===== config.mk =====
export PLATFORM = ihp-sg13g2
export DESIGN_NAME = player_ctrl_fsm
export DESIGN_NICKNAME = d
export VERILOG_FILES = /design/src/rtl/player_pkg.sv /design/src/rtl/player_ctrl_fsm_frame_timer.sv /design/src/rtl/player_ctrl_fsm.sv
export SDC_FILE = /design/constraint.sdc
export NUM_CORES = 1
export LEC_CHECK = 0
export BUFFER_PORTS_ARGS = -buffer_cell sg13g2_buf_2
export CAP_MARGIN = 10
export CORE_AREA = 22 22 121 124
export CTS_CLUSTER_DIAMETER = 80
export CTS_CLUSTER_SIZE = 5
export DETAILED_ROUTE_END_ITERATION = 10
export DIE_AREA = 0 0 143 146
export HOLD_SLACK_MARGIN = 0.12
export MAX_ROUTING_LAYER = Metal4
export PLACE_DENSITY = 0.8
export SYNTH_ARGS = -nofsm -noshare
export SYNTH_HDL_FRONTEND = slang
export SYNTH_SLANG_ARGS = --single-unit

===== constraint.sdc =====
create_clock -name frame_clk -period 2.1 [get_ports frame_clk]
set_input_delay 0.315 -clock frame_clk [delete_from_list [all_inputs] [get_ports frame_clk]]
set_output_delay 0.315 -clock frame_clk [all_outputs]
set_load 0.005 [all_outputs]

===== src/rtl/player_pkg.sv =====
// -----------------------------------------------------------------------------
// player_pkg
// Shared types and constants for the player controller.
//   pstate_t  : lifecycle state codes, visible on the pstate output.
//   facing_t  : sprite facing direction.
//   KEY_*_DEF : default movement keycodes.
//   GAME_*    : game_on encodings (any value with bit 1 set is a pause).
//   max_int   : constant-expression helper for sizing the frame timer.
// -----------------------------------------------------------------------------
package player_pkg;

  typedef enum logic [2:0] {
    IDLE   = 3'd0,
    ALIVE  = 3'd1,
    HIT    = 3'd2,
    INVULN = 3'd3,
    OVER   = 3'd4
  } pstate_t;

  typedef enum logic [1:0] {
    FORWARD = 2'd0,
    LEFT    = 2'd1,
    RIGHT   = 2'd2
  } facing_t;

  localparam logic [7:0] KEY_LEFT_DEF  = 8'h50;
  localparam logic [7:0] KEY_RIGHT_DEF = 8'h4F;

  localparam logic [1:0] GAME_MENU  = 2'd0;
  localparam logic [1:0] GAME_PLAY  = 2'd1;
  localparam logic [1:0] GAME_PAUSE = 2'd2;

  function automatic int max_int(input int a, input int b);
    return (a > b) ? a : b;
  endfunction

endpackage


===== src/rtl/player_ctrl_fsm_frame_timer.sv =====
// -----------------------------------------------------------------------------
// frame_timer
// Loadable down-counter shared by the HIT freeze and the INVULN window.
// Ports:
//   clk, rst_n : frame clock, asynchronous active-low reset (count clears to 0)
//   i_load     : load i_value this frame (takes priority over i_en)
//   i_value    : value to load
//   i_en       : decrement this frame; the count stops at zero
//   o_count    : current count
//   o_zero     : count is zero
// -----------------------------------------------------------------------------
module frame_timer #(
  parameter int W = 7
) (
  input  logic         clk,
  input  logic         rst_n,
  input  logic         i_load,
  input  logic [W-1:0] i_value,
  input  logic         i_en,
  output logic [W-1:0] o_count,
  output logic         o_zero
);

  logic [W-1:0] r_count;

  always_ff @(posedge clk or negedge rst_n) begin
    if (!rst_n) begin
      r_count <= '0;
    end else if (i_load) begin
      r_count <= i_value;
    end else if (i_en && (r_count != '0)) begin
      r_count <= r_count - W'(1);
    end
  end

  assign o_count = r_count;
  assign o_zero  = (r_count == '0);

endmodule


===== src/rtl/player_ctrl_fsm.sv =====
// -----------------------------------------------------------------------------
// player_ctrl_fsm
// Per-frame player controller: horizontal position, facing, lives and the
// hit -> freeze -> respawn -> invulnerable lifecycle. Feeds the sprite
// renderer and game-state logic.
// Ports:
//   frame_clk  : frame-rate clock
//   Reset_n    : asynchronous active-low reset
//   keycode    : four keyboard slots, all scanned for the movement keys
//   game_on    : 0 menu, 1 play, 2/3 pause
//   level      : current level (selects the left wall)
//   collision  : ball/player overlap for this frame
//   PlayerX    : player left-reference X (registered)
//   facing     : 0 forward, 1 left, 2 right (registered)
//   pstate     : lifecycle state code (registered)
//   lives      : remaining lives (registered)
//   blink_hide : suppress the sprite this frame (INVULN blink)
//   game_over  : high while in OVER
// -----------------------------------------------------------------------------
module player_ctrl_fsm
  import player_pkg::*;
#(
  parameter int         X_W           = 10,
  parameter int         X_CENTER      = 320,
  parameter int         X_MIN         = 10,
  parameter int         X_MIN_WALL    = 130,
  parameter int         X_MAX         = 590,
  parameter int         SPRITE_W      = 43,
  parameter int         STEP          = 2,
  parameter int         WALL_LVL_LO   = 4,
  parameter int         WALL_LVL_HI   = 6,
  parameter int         LIVES         = 3,
  parameter int         LIVES_W       = 2,
  parameter int         DEATH_FRAMES  = 60,
  parameter int         INVULN_FRAMES = 120,
  parameter logic [7:0] KEY_LEFT      = KEY_LEFT_DEF,
  parameter logic [7:0] KEY_RIGHT     = KEY_RIGHT_DEF
) (
  input  logic               frame_clk,
  input  logic               Reset_n,
  input  logic [3:0][7:0]    keycode,
  input  logic [1:0]         game_on,
  input  logic [9:0]         level,
  input  logic               collision,
  output logic [X_W-1:0]     PlayerX,
  output logic [1:0]         facing,
  output logic [2:0]         pstate,
  output logic [LIVES_W-1:0] lives,
  output logic               blink_hide,
  output logic               game_over
);

  localparam int TIMER_W = $clog2(max_int(DEATH_FRAMES, INVULN_FRAMES));

  // Bounds are kept one bit wider than X so +/- STEP never wraps.
  localparam logic [X_W:0] LO_OPEN = (X_W + 1)'(X_MIN + SPRITE_W);
  localparam logic [X_W:0] LO_WALL = (X_W + 1)'(X_MIN_WALL + SPRITE_W);
  localparam logic [X_W:0] HI_LIM  = (X_W + 1)'(X_MAX - SPRITE_W);
  localparam logic [X_W:0] STEP_W  = (X_W + 1)'(STEP);

  pstate_t            r_state;
  facing_t            r_face;
  logic [X_W-1:0]     r_x;
  logic [LIVES_W-1:0] r_lives;

  logic               w_left, w_right, w_wall, w_pause;
  facing_t            w_dir;
  logic [X_W:0]       w_lo, w_x, w_cand, w_next_x;
  logic               w_t_load, w_t_en, w_t_zero;
  logic [TIMER_W-1:0] w_t_val, w_t_count;

  // Key scan over all four slots.
  // NOTE: combinational blocks use blocking '=' so later lines see earlier
  // results; registers use '<=' so every flop samples pre-edge values.
  always_comb begin
    w_left  = 1'b0;
    w_right = 1'b0;
    for (int i = 0; i < 4; i++) begin
      if (keycode[i] == KEY_LEFT)  w_left  = 1'b1;
      if (keycode[i] == KEY_RIGHT) w_right = 1'b1;
    end
  end

  assign w_dir   = (w_left && !w_right) ? LEFT :
                   (w_right && !w_left) ? RIGHT : FORWARD;
  assign w_wall  = (level >= 10'(WALL_LVL_LO)) && (level <= 10'(WALL_LVL_HI));
  assign w_lo    = w_wall ? LO_WALL : LO_OPEN;
  assign w_pause = (game_on & GAME_PAUSE) != 2'b00;
  assign w_x     = {1'b0, r_x};

  // Step and clamp against the bounds of this very frame. Clamping even with
  // no key held is what snaps the player out of a freshly raised wall.
  always_comb begin
    // NOTE: every path assigns a default first, so no latch is inferred.
    w_cand   = w_x;
    w_next_x = w_x;
    unique case (w_dir)
      LEFT:    w_cand = (w_x >= w_lo + STEP_W) ? (w_x - STEP_W) : w_lo;
      RIGHT:   w_cand = w_x + STEP_W;
      default: w_cand = w_x;
    endcase
    if (w_cand < w_lo)       w_next_x = w_lo;
    else if (w_cand > HI_LIM) w_next_x = HI_LIM;
    else                      w_next_x = w_cand;
  end

  // Timer control mirrors the state decisions made in the FSM below.
  always_comb begin
    w_t_load = 1'b0;
    w_t_val  = '0;
    w_t_en   = 1'b0;
    if (game_on == GAME_MENU) begin
      w_t_load = 1'b1;
    end else if (!w_pause) begin
      unique case (r_state)
        ALIVE: begin
          if (collision) begin
            w_t_load = 1'b1;
            w_t_val  = TIMER_W'(DEATH_FRAMES - 1);
          end
        end
        HIT: begin
          if (!w_t_zero)              w_t_en = 1'b1;
          else if (r_lives != '0) begin
            w_t_load = 1'b1;
            w_t_val  = TIMER_W'(INVULN_FRAMES - 1);
          end
        end
        INVULN:  w_t_en = 1'b1;
        default: ;
      endcase
    end
  end

  frame_timer #(.W(TIMER_W)) u_timer (
    .clk     (frame_clk),
    .rst_n   (Reset_n),
    .i_load  (w_t_load),
    .i_value (w_t_val),
    .i_en    (w_t_en),
    .o_count (w_t_count),
    .o_zero  (w_t_zero)
  );

  always_ff @(posedge frame_clk or negedge Reset_n) begin
    if (!Reset_n) begin
      r_state <= IDLE;
      r_x     <= X_W'(X_CENTER);
      r_face  <= FORWARD;
      r_lives <= LIVES_W'(LIVES);
    end else if (game_on == GAME_MENU) begin
      r_state <= IDLE;
      r_x     <= X_W'(X_CENTER);
      r_face  <= FORWARD;
      r_lives <= LIVES_W'(LIVES);
    end else if (r_state == IDLE) begin
      if (game_on == GAME_PLAY) r_state <= ALIVE;
    end else if (!w_pause) begin
      unique case (r_state)
        ALIVE: begin
          r_face <= w_dir;
          if (collision) begin
            r_state <= HIT;
            if (r_lives != '0) r_lives <= r_lives - LIVES_W'(1);
          end else begin
            r_x <= w_next_x[X_W-1:0];
          end
        end
        HIT: begin
          if (w_t_zero) begin
            if (r_lives == '0) begin
              r_state <= OVER;
            end else begin
              r_state <= INVULN;
              r_x     <= X_W'(X_CENTER);
            end
          end
        end
        INVULN: begin
          r_face <= w_dir;
          r_x    <= w_next_x[X_W-1:0];
          if (w_t_zero) r_state <= ALIVE;
        end
        default: ;
      endcase
    end
  end

  assign PlayerX    = r_x;
  assign facing     = r_face;
  assign pstate     = r_state;
  assign lives      = r_lives;
  assign game_over  = (r_state == OVER);
  assign blink_hide = (r_state == INVULN) && w_t_count[3];

endmodule


==> impl_metrics.py, run 1 <==
metrics = {
    "synth": {
        "syn-num-nets": 387,
        "yosysTopAreaCell": "dfrbpq_1",
        "synth_area_um2": 4300,
        "synth_common_cells": "o21ai_1, nand2_1, a21oi_1",
        "ys_seq_area_share_pct": 27.3,
        "netlist_top_cells_area": "dfrbpq_1, o21ai_1, a21oi_1",
        "yosys_warnings": 1,
        "synth_top_area_share_pct": 27.3,
        "synth.distinct_cells": 36,
        "synth_cells": 340,
        "synth-seq-cells": 24,
        "synth_most_common_cell": "o21ai_1",
        "syn_avg_cell_area_um2": 12.6,
        "synthFlopType": "dfrbpq_1",
    },
    "clocking": {
        "cts_buffers": 5,
        "cts_hold_buf": 0,
        "htreeDepth": 2,
        "cts_tree": "done",
        "clockRootBuffer": "buf_4",
        "cts.path.max_buffers": 2,
        "cts.sinks": 24,
        "clk_latency_ns": 0.19,
        "cts.reportedPaths.clkPinSlew_ns": 0.04,
    },
    "layout": {
        "fin_area_um2": 5600,
        "nFillCells": 539,
        "area_growth_pct": 30.1,
        "antenna_cells": 0,
        "drive_gt1_share_pct": 23.8,
        "nNetsFinal": 532,
    },
    "floorplan": {
        "start_util_pct": 44.2,
        "io_pins": 66,
        "nWellTaps": 0,
        "die_w_um": 143,
        "num_rows": 26,
        "core_um2": 9720,
        "die-area_um2": 20900,
        "die_h_um": 146,
    },
    "drt": {
        "vias_per_cell": 6.16,
        "metal3_length_um": 4520,
        "first_iter_violations": 160,
        "dr.pass1.iters": 4,
        "wirelength_um": 11100,
        "route.metal4.wl_um": 587,
        "wl_per_cell_um": 22.9,
        "wirelength_metal2_um": 5960,
        "vias": 2974,
        "drc": 0,
        "ant_nets": 0,
    },
    "worst_setup_path": {
        "cpMaxStageDelayCell": "a22oi_1",
        "max_stage_delay_ns": 0.22,
        "path_buf_inv": 3,
        "crit_chain": "buf_2 -> nand2b_2 -> nor4_2 -> a22oi_1 -> buf_1 -> nand2_2 -> buf_8 -> or4_1 -> nand3_1 -> a221oi_1 -> o21ai_1 -> a22oi_1 -> mux2_1 -> o21ai_1",
        "cp-start-kind": "primary input",
        "critPathKind": "primary input to flip-flop",
        "cp-end-kind": "flip-flop",
        "crit_required_ns": 2.17,
        "critPathTopFamily": "compound AO/OA/AOI/OAI gates",
        "critPathArrivalTime_ns": 2.11,
        "cp_max_fo": 5,
    },
    "timing": {
        "maxSlewHeadroom_pct": 86.6,
        "fin_ws_ns": 0.0527,
        "hold_ws_ns": 0.292,
        "slew_violations": 0,
        "min_period_over_period_pct": 97.5,
        "drv_fanout": 0,
        "worstMarginPinSlew_ns": 0.336,
        "fin_skew_ns": 0.000377,
        "clock.fmax_ghz": 0.488,
        "setup_viol": 0,
        "hold_violations": 0,
        "layout_min_cycle_time_ns": 2.05,
    },
    "global_route": {
        "grt_pass1_vias": 2777,
        "grt_pass1_wl_um": 17000,
        "grt_usage_pct": 9.58,
        "antenna_found_initial": 0,
        "overflow": 0,
        "grt_max_degree": 9,
    },
    "place": {
        "globalplace.congestion": 0.657,
        "io_buffers": 65,
        "dp_hpwl_um": 9350,
        "place_ws_ns": -0.124,
        "place_area_um2": 5340,
    },
    "power": {
        "p_leak_uw": 0.288,
        "power_density_nw_per_um2": 239,
        "pwr-share-comb_pct": 28.5,
        "swShare_pct": 26.3,
        "p_int_uw": 985,
        "netSwitchingPower_uw": 352,
        "irDropWorstVdd_mv": 2.79,
        "seqPwrFrac_pct": 57.9,
        "total_power_uw": 1340,
        "clockPowerShare_pct": 13.6,
    },
    "worst_hold_path": {
        "min_path_type": "primary input to asynchronous set/reset pin",
    },
    "run_status": {
        "status": "complete, no violations",
    },
    "flow_run": {
        "maxCapViolCount": 0,
    },
}
[flip-flops by register name, summed over array words and instances, names as in the netlist]
name	flops
PlayerX	10
u_timer.o_count	7
pstate	3
lives	2
facing	2
[cell families (layout without fill, tap and decap cells)]
logic type | count (synthesis) | after routing | share of synthesized area, %
AOI/OAI and AO/OA | 89 | 89 | 20.7
xor gates and xnor gates | 1 | 1 | 0.338
buffers and inverters | 38 | 181 | 7.55
DFF | 24 | 24 | 27.3
muxes | 2 | 2 | 0.844
and+or+nand+nor | 186 | 186 | 43.2
[timing repair]
| action | 4_1_cts | 5_1_grt |
|---|---|---|
| setup endpoints to repair | 0 | 8 |
| setup buffers | 0 | 7 |
| resized for setup | 0 | 16 |
[layout make-up]
cell class	count	area [um^2]	area share, %
multi-input combinational	278	2890	51.7
timing repair buffer	155	1340	24.0
sequential	24	1180	21.0
inverter	21	114	2.04
clock buffer	5	72.6	1.30
[metal layers]
layer   up-vias  GRT usage [%]  share of wire (%)
Metal1     1543              -                  -
Metal5        -              -                  0
Metal3      119           10.1                 41
Metal4        0              0                5.3
Metal2     1312           18.5                 54
[cell usage in the layout (no fill, tap or decap), types with 5 or more instances in the layout]
master and instances:
buf_4 10, dfrbpq_1 24, nand2b_1 12, a21o_1 5, nor3_1 17, nand4_1 10
a21oi_1 23, nor4_2 13, or2_1 6, a22oi_1 19, and3_1 11, o21ai_1 34
and2_1 6, buf_2 73, nor2b_1 12, nor2_1 22, a221oi_1 5, buf_1 74
inv_1 21, nand2_1 30, nand3_1 17
[path summary, 6_finish.rpt]
path	startpoint	end	slack [ns]	cells past startpoint
min in group frame_clk	u_timer.o_count[6]$_DFFE_PN0P_	u_timer.o_count[6]$_DFFE_PN0P_	0.31	2
setup / recovery	keycode[7]	PlayerX[7]$_DFFE_PN0P_	0.05	14
hold / removal	Reset_n	u_timer.o_count[1]$_DFFE_PN0P_	0.29	1
hold reg to reg	u_timer.o_count[6]$_DFFE_PN0P_	u_timer.o_count[6]$_DFFE_PN0P_	0.31	2
max in group asynchronous	Reset_n	PlayerX[3]$_DFFE_PN0P_	1.28	3
setup reg to reg	PlayerX[1]$_DFFE_PN0P_	PlayerX[0]$_DFFE_PN0P_	0.11	12
[through the flow]
| step | TNS (ns) | std cells | utilization [%] |
|---|---|---|---|
| floorplan | 0 | 340 | - |
| finish | 0 | 483 | 57.6 |
| global placement | -0.117 | 471 | 54.9 |
| detailed placement | -0.692 | 471 | 54.9 |
| CTS | 0 | 476 | 55.7 |
| global route | -0.154 | 483 | 57.6 |
[worst register-to-register path: cells and delay by family (launching register included)]
family	cells	stage delay, ns
AND/OR/NAND/NOR	7	1.00
buffers and inverters	1	0.12
AO/OA/AOI/OAI	4	0.51
flip-flops	1	0.24
[power groups by stage]
stage	Clock, uW	Sequential [uW]	Combinational (uW)
finish	182	774	381
global route	201	781	421
CTS	188	773	373
detailed placement	0	781	373
global placement	0	780	362
floorplan	0	768	241
No activity file was read; power rests on OpenSTA's default activity.
==> run 2: changes to the inputs <==
Settings changed: CORE_AREA 22 22 121 124 to 18 18 117 120, DIE_AREA 0 0 143 146 to 0 0 135 138.
==> impl_metrics.py, run 2 (synthesis gave the netlist of run 1 again) <==
metrics = {
    "run_status": {
        "status": "complete, no violations",
    },
    "drt": {
        "dr.pass1.iters": 4,
        "drc": 0,
        "vias_per_cell": 6.26,
        "wl_per_cell_um": 22.9,
        "first_iter_violations": 214,
        "vias": 3069,
        "wirelength_um": 11200,
        "ant_nets": 0,
    },
    "worst_setup_path": {
        "cp-start-kind": "flip-flop",
        "cpMaxStageDelayCell": "nand3_1",
        "cp_common_cell": "o21ai_1",
        "r2r-end": "PlayerX[7]$_DFFE_PN0P_",
        "cp-end-kind": "flip-flop",
        "critPathKind": "flip-flop to flip-flop",
        "critPathArrivalTime_ns": 2.13,
        "r2r.worst_path.cells": 13,
        "cp_max_fo": 5,
        "max_stage_delay_ns": 0.22,
        "crit_required_ns": 2.18,
        "reg2reg_slack_ns": 0.04,
        "reg2reg_from": "PlayerX[1]$_DFFE_PN0P_",
        "crit_chain": "and3_1 -> o21ai_1 -> a21oi_2 -> or2_1 -> buf_4 -> nand4_1 -> nand3_1 -> nor4_2 -> o21ai_1 -> a22oi_1 -> buf_2 -> mux2_1 -> o21ai_1",
    },
    "layout": {
        "largest_register_ffs": 10,
        "nFillCells": 548,
        "area_growth_pct": 30.5,
        "antenna_cells": 0,
        "nNetsFinal": 539,
        "drive_gt1_share_pct": 23.5,
        "final_cell_mix": "buf_1, buf_2, o21ai_1",
        "stdcell_count": 490,
        "final_common_cell": "buf_1",
    },
    "timing": {
        "slew_violations": 0,
        "setup_viol": 0,
        "worstMarginPinSlew_ns": 0.367,
        "fin_ws_ns": 0.0444,
        "clock.fmax_ghz": 0.486,
        "hold_violations": 0,
        "drv_fanout": 0,
        "min_period_over_period_pct": 97.9,
        "layout_min_cycle_time_ns": 2.06,
        "maxSlewHeadroom_pct": 85.4,
        "fin_skew_ns": 0.00568,
    },
    "global_route": {
        "grt_pass1_wl_um": 17400,
        "overflow": 0,
        "grt_usage_pct": 10.8,
        "antenna_found_initial": 0,
        "grt_pass1_vias": 2965,
        "grt_max_degree": 9,
    },
    "floorplan": {
        "start_util_pct": 44.5,
        "die_w_um": 135,
        "io_pins": 66,
        "num_rows": 26,
        "die-area_um2": 18600,
        "die_h_um": 138,
        "nWellTaps": 0,
        "core_um2": 9670,
    },
    "clocking": {
        "clk_latency_ns": 0.20,
        "cts.reportedPaths.clkPinSlew_ns": 0.05,
        "cts.sinks": 24,
        "cts.path.max_buffers": 2,
        "cts_tree": "done",
        "clockRootBuffer": "buf_4",
        "htreeDepth": 2,
        "cts_buffers": 5,
    },
    "power": {
        "p_leak_uw": 0.280,
        "power_density_nw_per_um2": 238,
        "irDropWorstVdd_mv": 3.65,
    },
    "place": {
        "io_buffers": 65,
        "placed_cells": 469,
        "dp_hpwl_um": 9060,
        "place_ws_ns": -0.151,
        "globalplace.congestion": 0.647,
    },
    "worst_hold_path": {
        "min_path_type": "flip-flop to flip-flop",
        "holdPathStages": 2,
        "min_delay_worst_endpoint": "u_timer.o_count[4]$_DFFE_PN0P_",
        "min_from": "u_timer.o_count[4]$_DFFE_PN0P_",
    },
    "flow_run": {
        "maxCapViolCount": 0,
    },
}
-- run 2: area by class of cell --
cell class | count | area (um^2) | share of cell area (%)
clock buffers | 5 | 72.6 | 1.29
inverters | 21 | 114 | 2.04
multi-input cells | 278 | 2890 | 51.5
flip-flops and latches | 24 | 1180 | 21.0
repair buffers | 162 | 1360 | 24.1
-- run 2: worst max-delay path, delay by kind of cell, from the launching register on --
family / cells / cell delay [ns]
AO/OA/AOI/OAI: 5 / 0.61
flip-flops: 1 / 0.21
multiplexers: 1 / 0.16
AND/OR/NAND/NOR: 5 / 0.73
buffers and inverters: 2 / 0.22
-- run 2: through the flow --
stage                     util, %  area, um^2  TNS [ns]  power, uW  hold slack [ns]
final                        58.0        5610         0       1340            0.305
after floorplan                 -        4300         0       1010            0.276
after global placement       55.0        5320    -0.746       1140            0.288
after detailed placement     55.0        5320     -1.05       1150            0.296
after global routing         58.0        5610   -0.0826       1420            0.304
after CTS                    55.7        5390         0       1340            0.308
-- run 2: how the worst max path moves through the flow --
stage                                 startpoint                      to  slack, ns  cells after the start
after floorplan                      keycode[23]  PlayerX[7]$_DFFE_PN0P_       0.09                     13
after global placement                keycode[7]  PlayerX[3]$_DFFE_PN0P_      -0.14                     14
after detailed placement              keycode[7]  PlayerX[4]$_DFFE_PN0P_      -0.15                     15
after CTS                 PlayerX[1]$_DFFE_PN0P_  PlayerX[3]$_DFFE_PN0P_       0.04                     13
after global routing                    level[5]  PlayerX[7]$_DFFE_PN0P_      -0.03                     14
final                     PlayerX[1]$_DFFE_PN0P_  PlayerX[7]$_DFFE_PN0P_       0.04                     13
-- run 2: where the power goes --
part           total (uW)  switching, uW  internal, uW
Combinational         370            210           160
Sequential            777           44.0           733
Clock                 190            102          87.9
-- run 2: what timing repair did --
action / CTS / global route
resized for setup: 0 / 17
hold buffers: 0 / 0
setup buffers: 0 / 16
endpoints found under the setup margin: 0 / 8
-- run 2: layer usage --
layer	global-route usage (%)	up-vias	routed length, um
Metal1	-	1553	-
Metal2	21.1	1371	5950
Metal3	10.9	145	4470
Metal4	0.367	0	788
Metal5	-	-	0
==> run 3: changes to the inputs <==
Settings changed: CTS_BUF_LIST from default to sg13g2_buf_16.
==> impl_metrics.py, run 3 (synthesis gave the netlist of run 1 again) <==
metrics = {
    "power": {
        "irDropWorstVdd_mv": 4.86,
        "power_density_nw_per_um2": 279,
        "p_leak_uw": 0.271,
    },
    "global_route": {
        "overflow": 0,
        "grt_pass1_wl_um": 17800,
        "grt_usage_pct": 11.1,
        "grt_pass1_vias": 2985,
        "grt_max_degree": 9,
        "antenna_found_initial": 0,
    },
    "drt": {
        "drc": 0,
        "routed.top_layer": "Metal4",
        "vias_per_cell": 6.50,
        "wirelength_metal2_um": 6260,
        "vias": 3205,
        "metal3_length_um": 4610,
        "route.metal4.wl_um": 1030,
        "ant_nets": 0,
        "wirelength_um": 11900,
        "dr.pass1.iters": 5,
        "wl_per_cell_um": 24.1,
        "first_iter_violations": 229,
    },
    "place": {
        "place_area_um2": 5320,
        "dp_hpwl_um": 9060,
        "globalplace.congestion": 0.647,
        "io_buffers": 65,
    },
    "layout": {
        "final_cell_mix": "buf_1, buf_2, o21ai_1",
        "fin_area_um2": 5930,
        "drive_gt1_share_pct": 24.9,
        "largest_register_ffs": 10,
        "nNetsFinal": 542,
        "area_growth_pct": 37.9,
        "antenna_cells": 0,
        "final_common_cell": "buf_1",
    },
    "worst_setup_path": {
        "reg2reg_slack_ns": 0,
        "cp-end-kind": "flip-flop",
        "critPathKind": "primary input to flip-flop",
        "r2r-end": "PlayerX[7]$_DFFE_PN0P_",
        "crit_required_ns": 2.11,
        "r2r.worst_path.cells": 14,
        "startpoint": "keycode[7]",
        "worstSetupEndpoint": "PlayerX[7]$_DFFE_PN0P_",
        "cp-start-kind": "primary input",
        "critPathArrivalTime_ns": 2.16,
        "cp_max_fo": 4,
        "reg2reg_from": "PlayerX[1]$_DFFE_PN0P_",
    },
    "run_status": {
        "status": "finished, violations left",
        "violations": "negative setup slack",
    },
    "clocking": {
        "cts.reportedPaths.clkPinSlew_ns": 0.02,
        "clockRootBuffer": "buf_16",
        "cts_tree": "done",
        "cts.sinks": 24,
        "cts_buffers": 5,
        "cts.path.max_buffers": 2,
        "htreeDepth": 2,
        "clk_latency_ns": 0.14,
    },
    "timing": {
        "hold_ws_ns": 0.306,
        "setup_viol": 6,
        "layout_min_cycle_time_ns": 2.15,
        "worstMarginPinSlew_ns": 0.390,
        "slew_violations": 0,
        "fin_ws_ns": -0.0481,
        "maxSlewHeadroom_pct": 84.4,
        "clock.fmax_ghz": 0.466,
        "fin_skew_ns": 0.00162,
        "drv_fanout": 0,
        "min_period_over_period_pct": 102,
        "hold_violations": 0,
        "rsz0062_at_grt": "yes",
    },
    "floorplan": {
        "io_pins": 66,
        "num_rows": 26,
        "core_um2": 9670,
        "die-area_um2": 18600,
        "die_h_um": 138,
        "die_w_um": 135,
        "start_util_pct": 44.5,
        "nWellTaps": 0,
    },
    "flow_run": {
        "maxCapViolCount": 0,
    },
    "worst_hold_path": {
        "min_path_type": "flip-flop to flip-flop",
    },
}
## run 3: cell types whose count changed in the layout (fill, tap and decap cells not counted), sizes merged
cell	previous run	this run
buf	167	170
## run 3: per-stage QoR
| step | instances | utilization, % | power (uW) | setup TNS, ns | worst slack (ns) |
|---|---|---|---|---|---|
| after global placement | 469 | 55.0 | 1140 | -0.746 | -0.135 |
| after CTS | 476 | 57.9 | 1640 | 0 | 0.00589 |
| after detailed placement | 469 | 55.0 | 1150 | -1.05 | -0.151 |
| final | 493 | 61.3 | 1650 | -0.131 | -0.0481 |
| after floorplan | 340 | - | 1010 | 0 | 0.0890 |
| after global routing | 493 | 61.3 | 1730 | -1.27 | -0.198 |
## run 3: worst max-delay path, cell delays in order
cell and delay (ns):
buf_2 0.06, nand2b_2 0.12, nor4_2 0.14, a22oi_1 0.13, buf_1 0.11, a21oi_2 0.09, a22oi_1 0.10, nand3b_1 0.17
a221oi_1 0.18, buf_2 0.13, o21ai_1 0.10, a22oi_1 0.15, buf_2 0.12, mux2_1 0.16, o21ai_1 0.07
## run 3: per-layer routing
| metal | vias to the layer above | track usage (%) |
|---|---|---|
| Metal5 | - | - |
| Metal4 | 0 | 0.391 |
| Metal3 | 207 | 11.4 |
| Metal2 | 1427 | 21.4 |
| Metal1 | 1571 | - |
## run 3: area by class of cell
cell class | count | area, um^2
clock buffer | 5 | 227
fill | 519 | 3740
inverter | 21 | 114
multi-input combinational | 278 | 2920
timing repair buffer | 165 | 1500
sequential | 24 | 1180
## run 3: worst min-delay path by stage
stage,cells after the start,start,to,slack (ns)
floorplan,2,u_timer.o_count[6]$_DFFE_PN0P_,u_timer.o_count[6]$_DFFE_PN0P_,0.28
global placement,2,u_timer.o_count[6]$_DFFE_PN0P_,u_timer.o_count[6]$_DFFE_PN0P_,0.29
detailed placement,2,u_timer.o_count[4]$_DFFE_PN0P_,u_timer.o_count[4]$_DFFE_PN0P_,0.30
CTS,2,u_timer.o_count[4]$_DFFE_PN0P_,u_timer.o_count[4]$_DFFE_PN0P_,0.31
global route,2,u_timer.o_count[4]$_DFFE_PN0P_,u_timer.o_count[4]$_DFFE_PN0P_,0.34
finish,2,u_timer.o_count[4]$_DFFE_PN0P_,u_timer.o_count[4]$_DFFE_PN0P_,0.31
## run 3: timing repair
action / in CTS / in global routing
resized for setup: 4 / 27
pin swaps: 4 / 37
setup buffers: 2 / 17
hold buffers: 0 / 0
setup endpoints to repair: 8 / 8
## run 3: power by group
group          internal (uW)  switching [uW]
Combinational            169             215
Sequential               737            44.1
Clock                    347             142
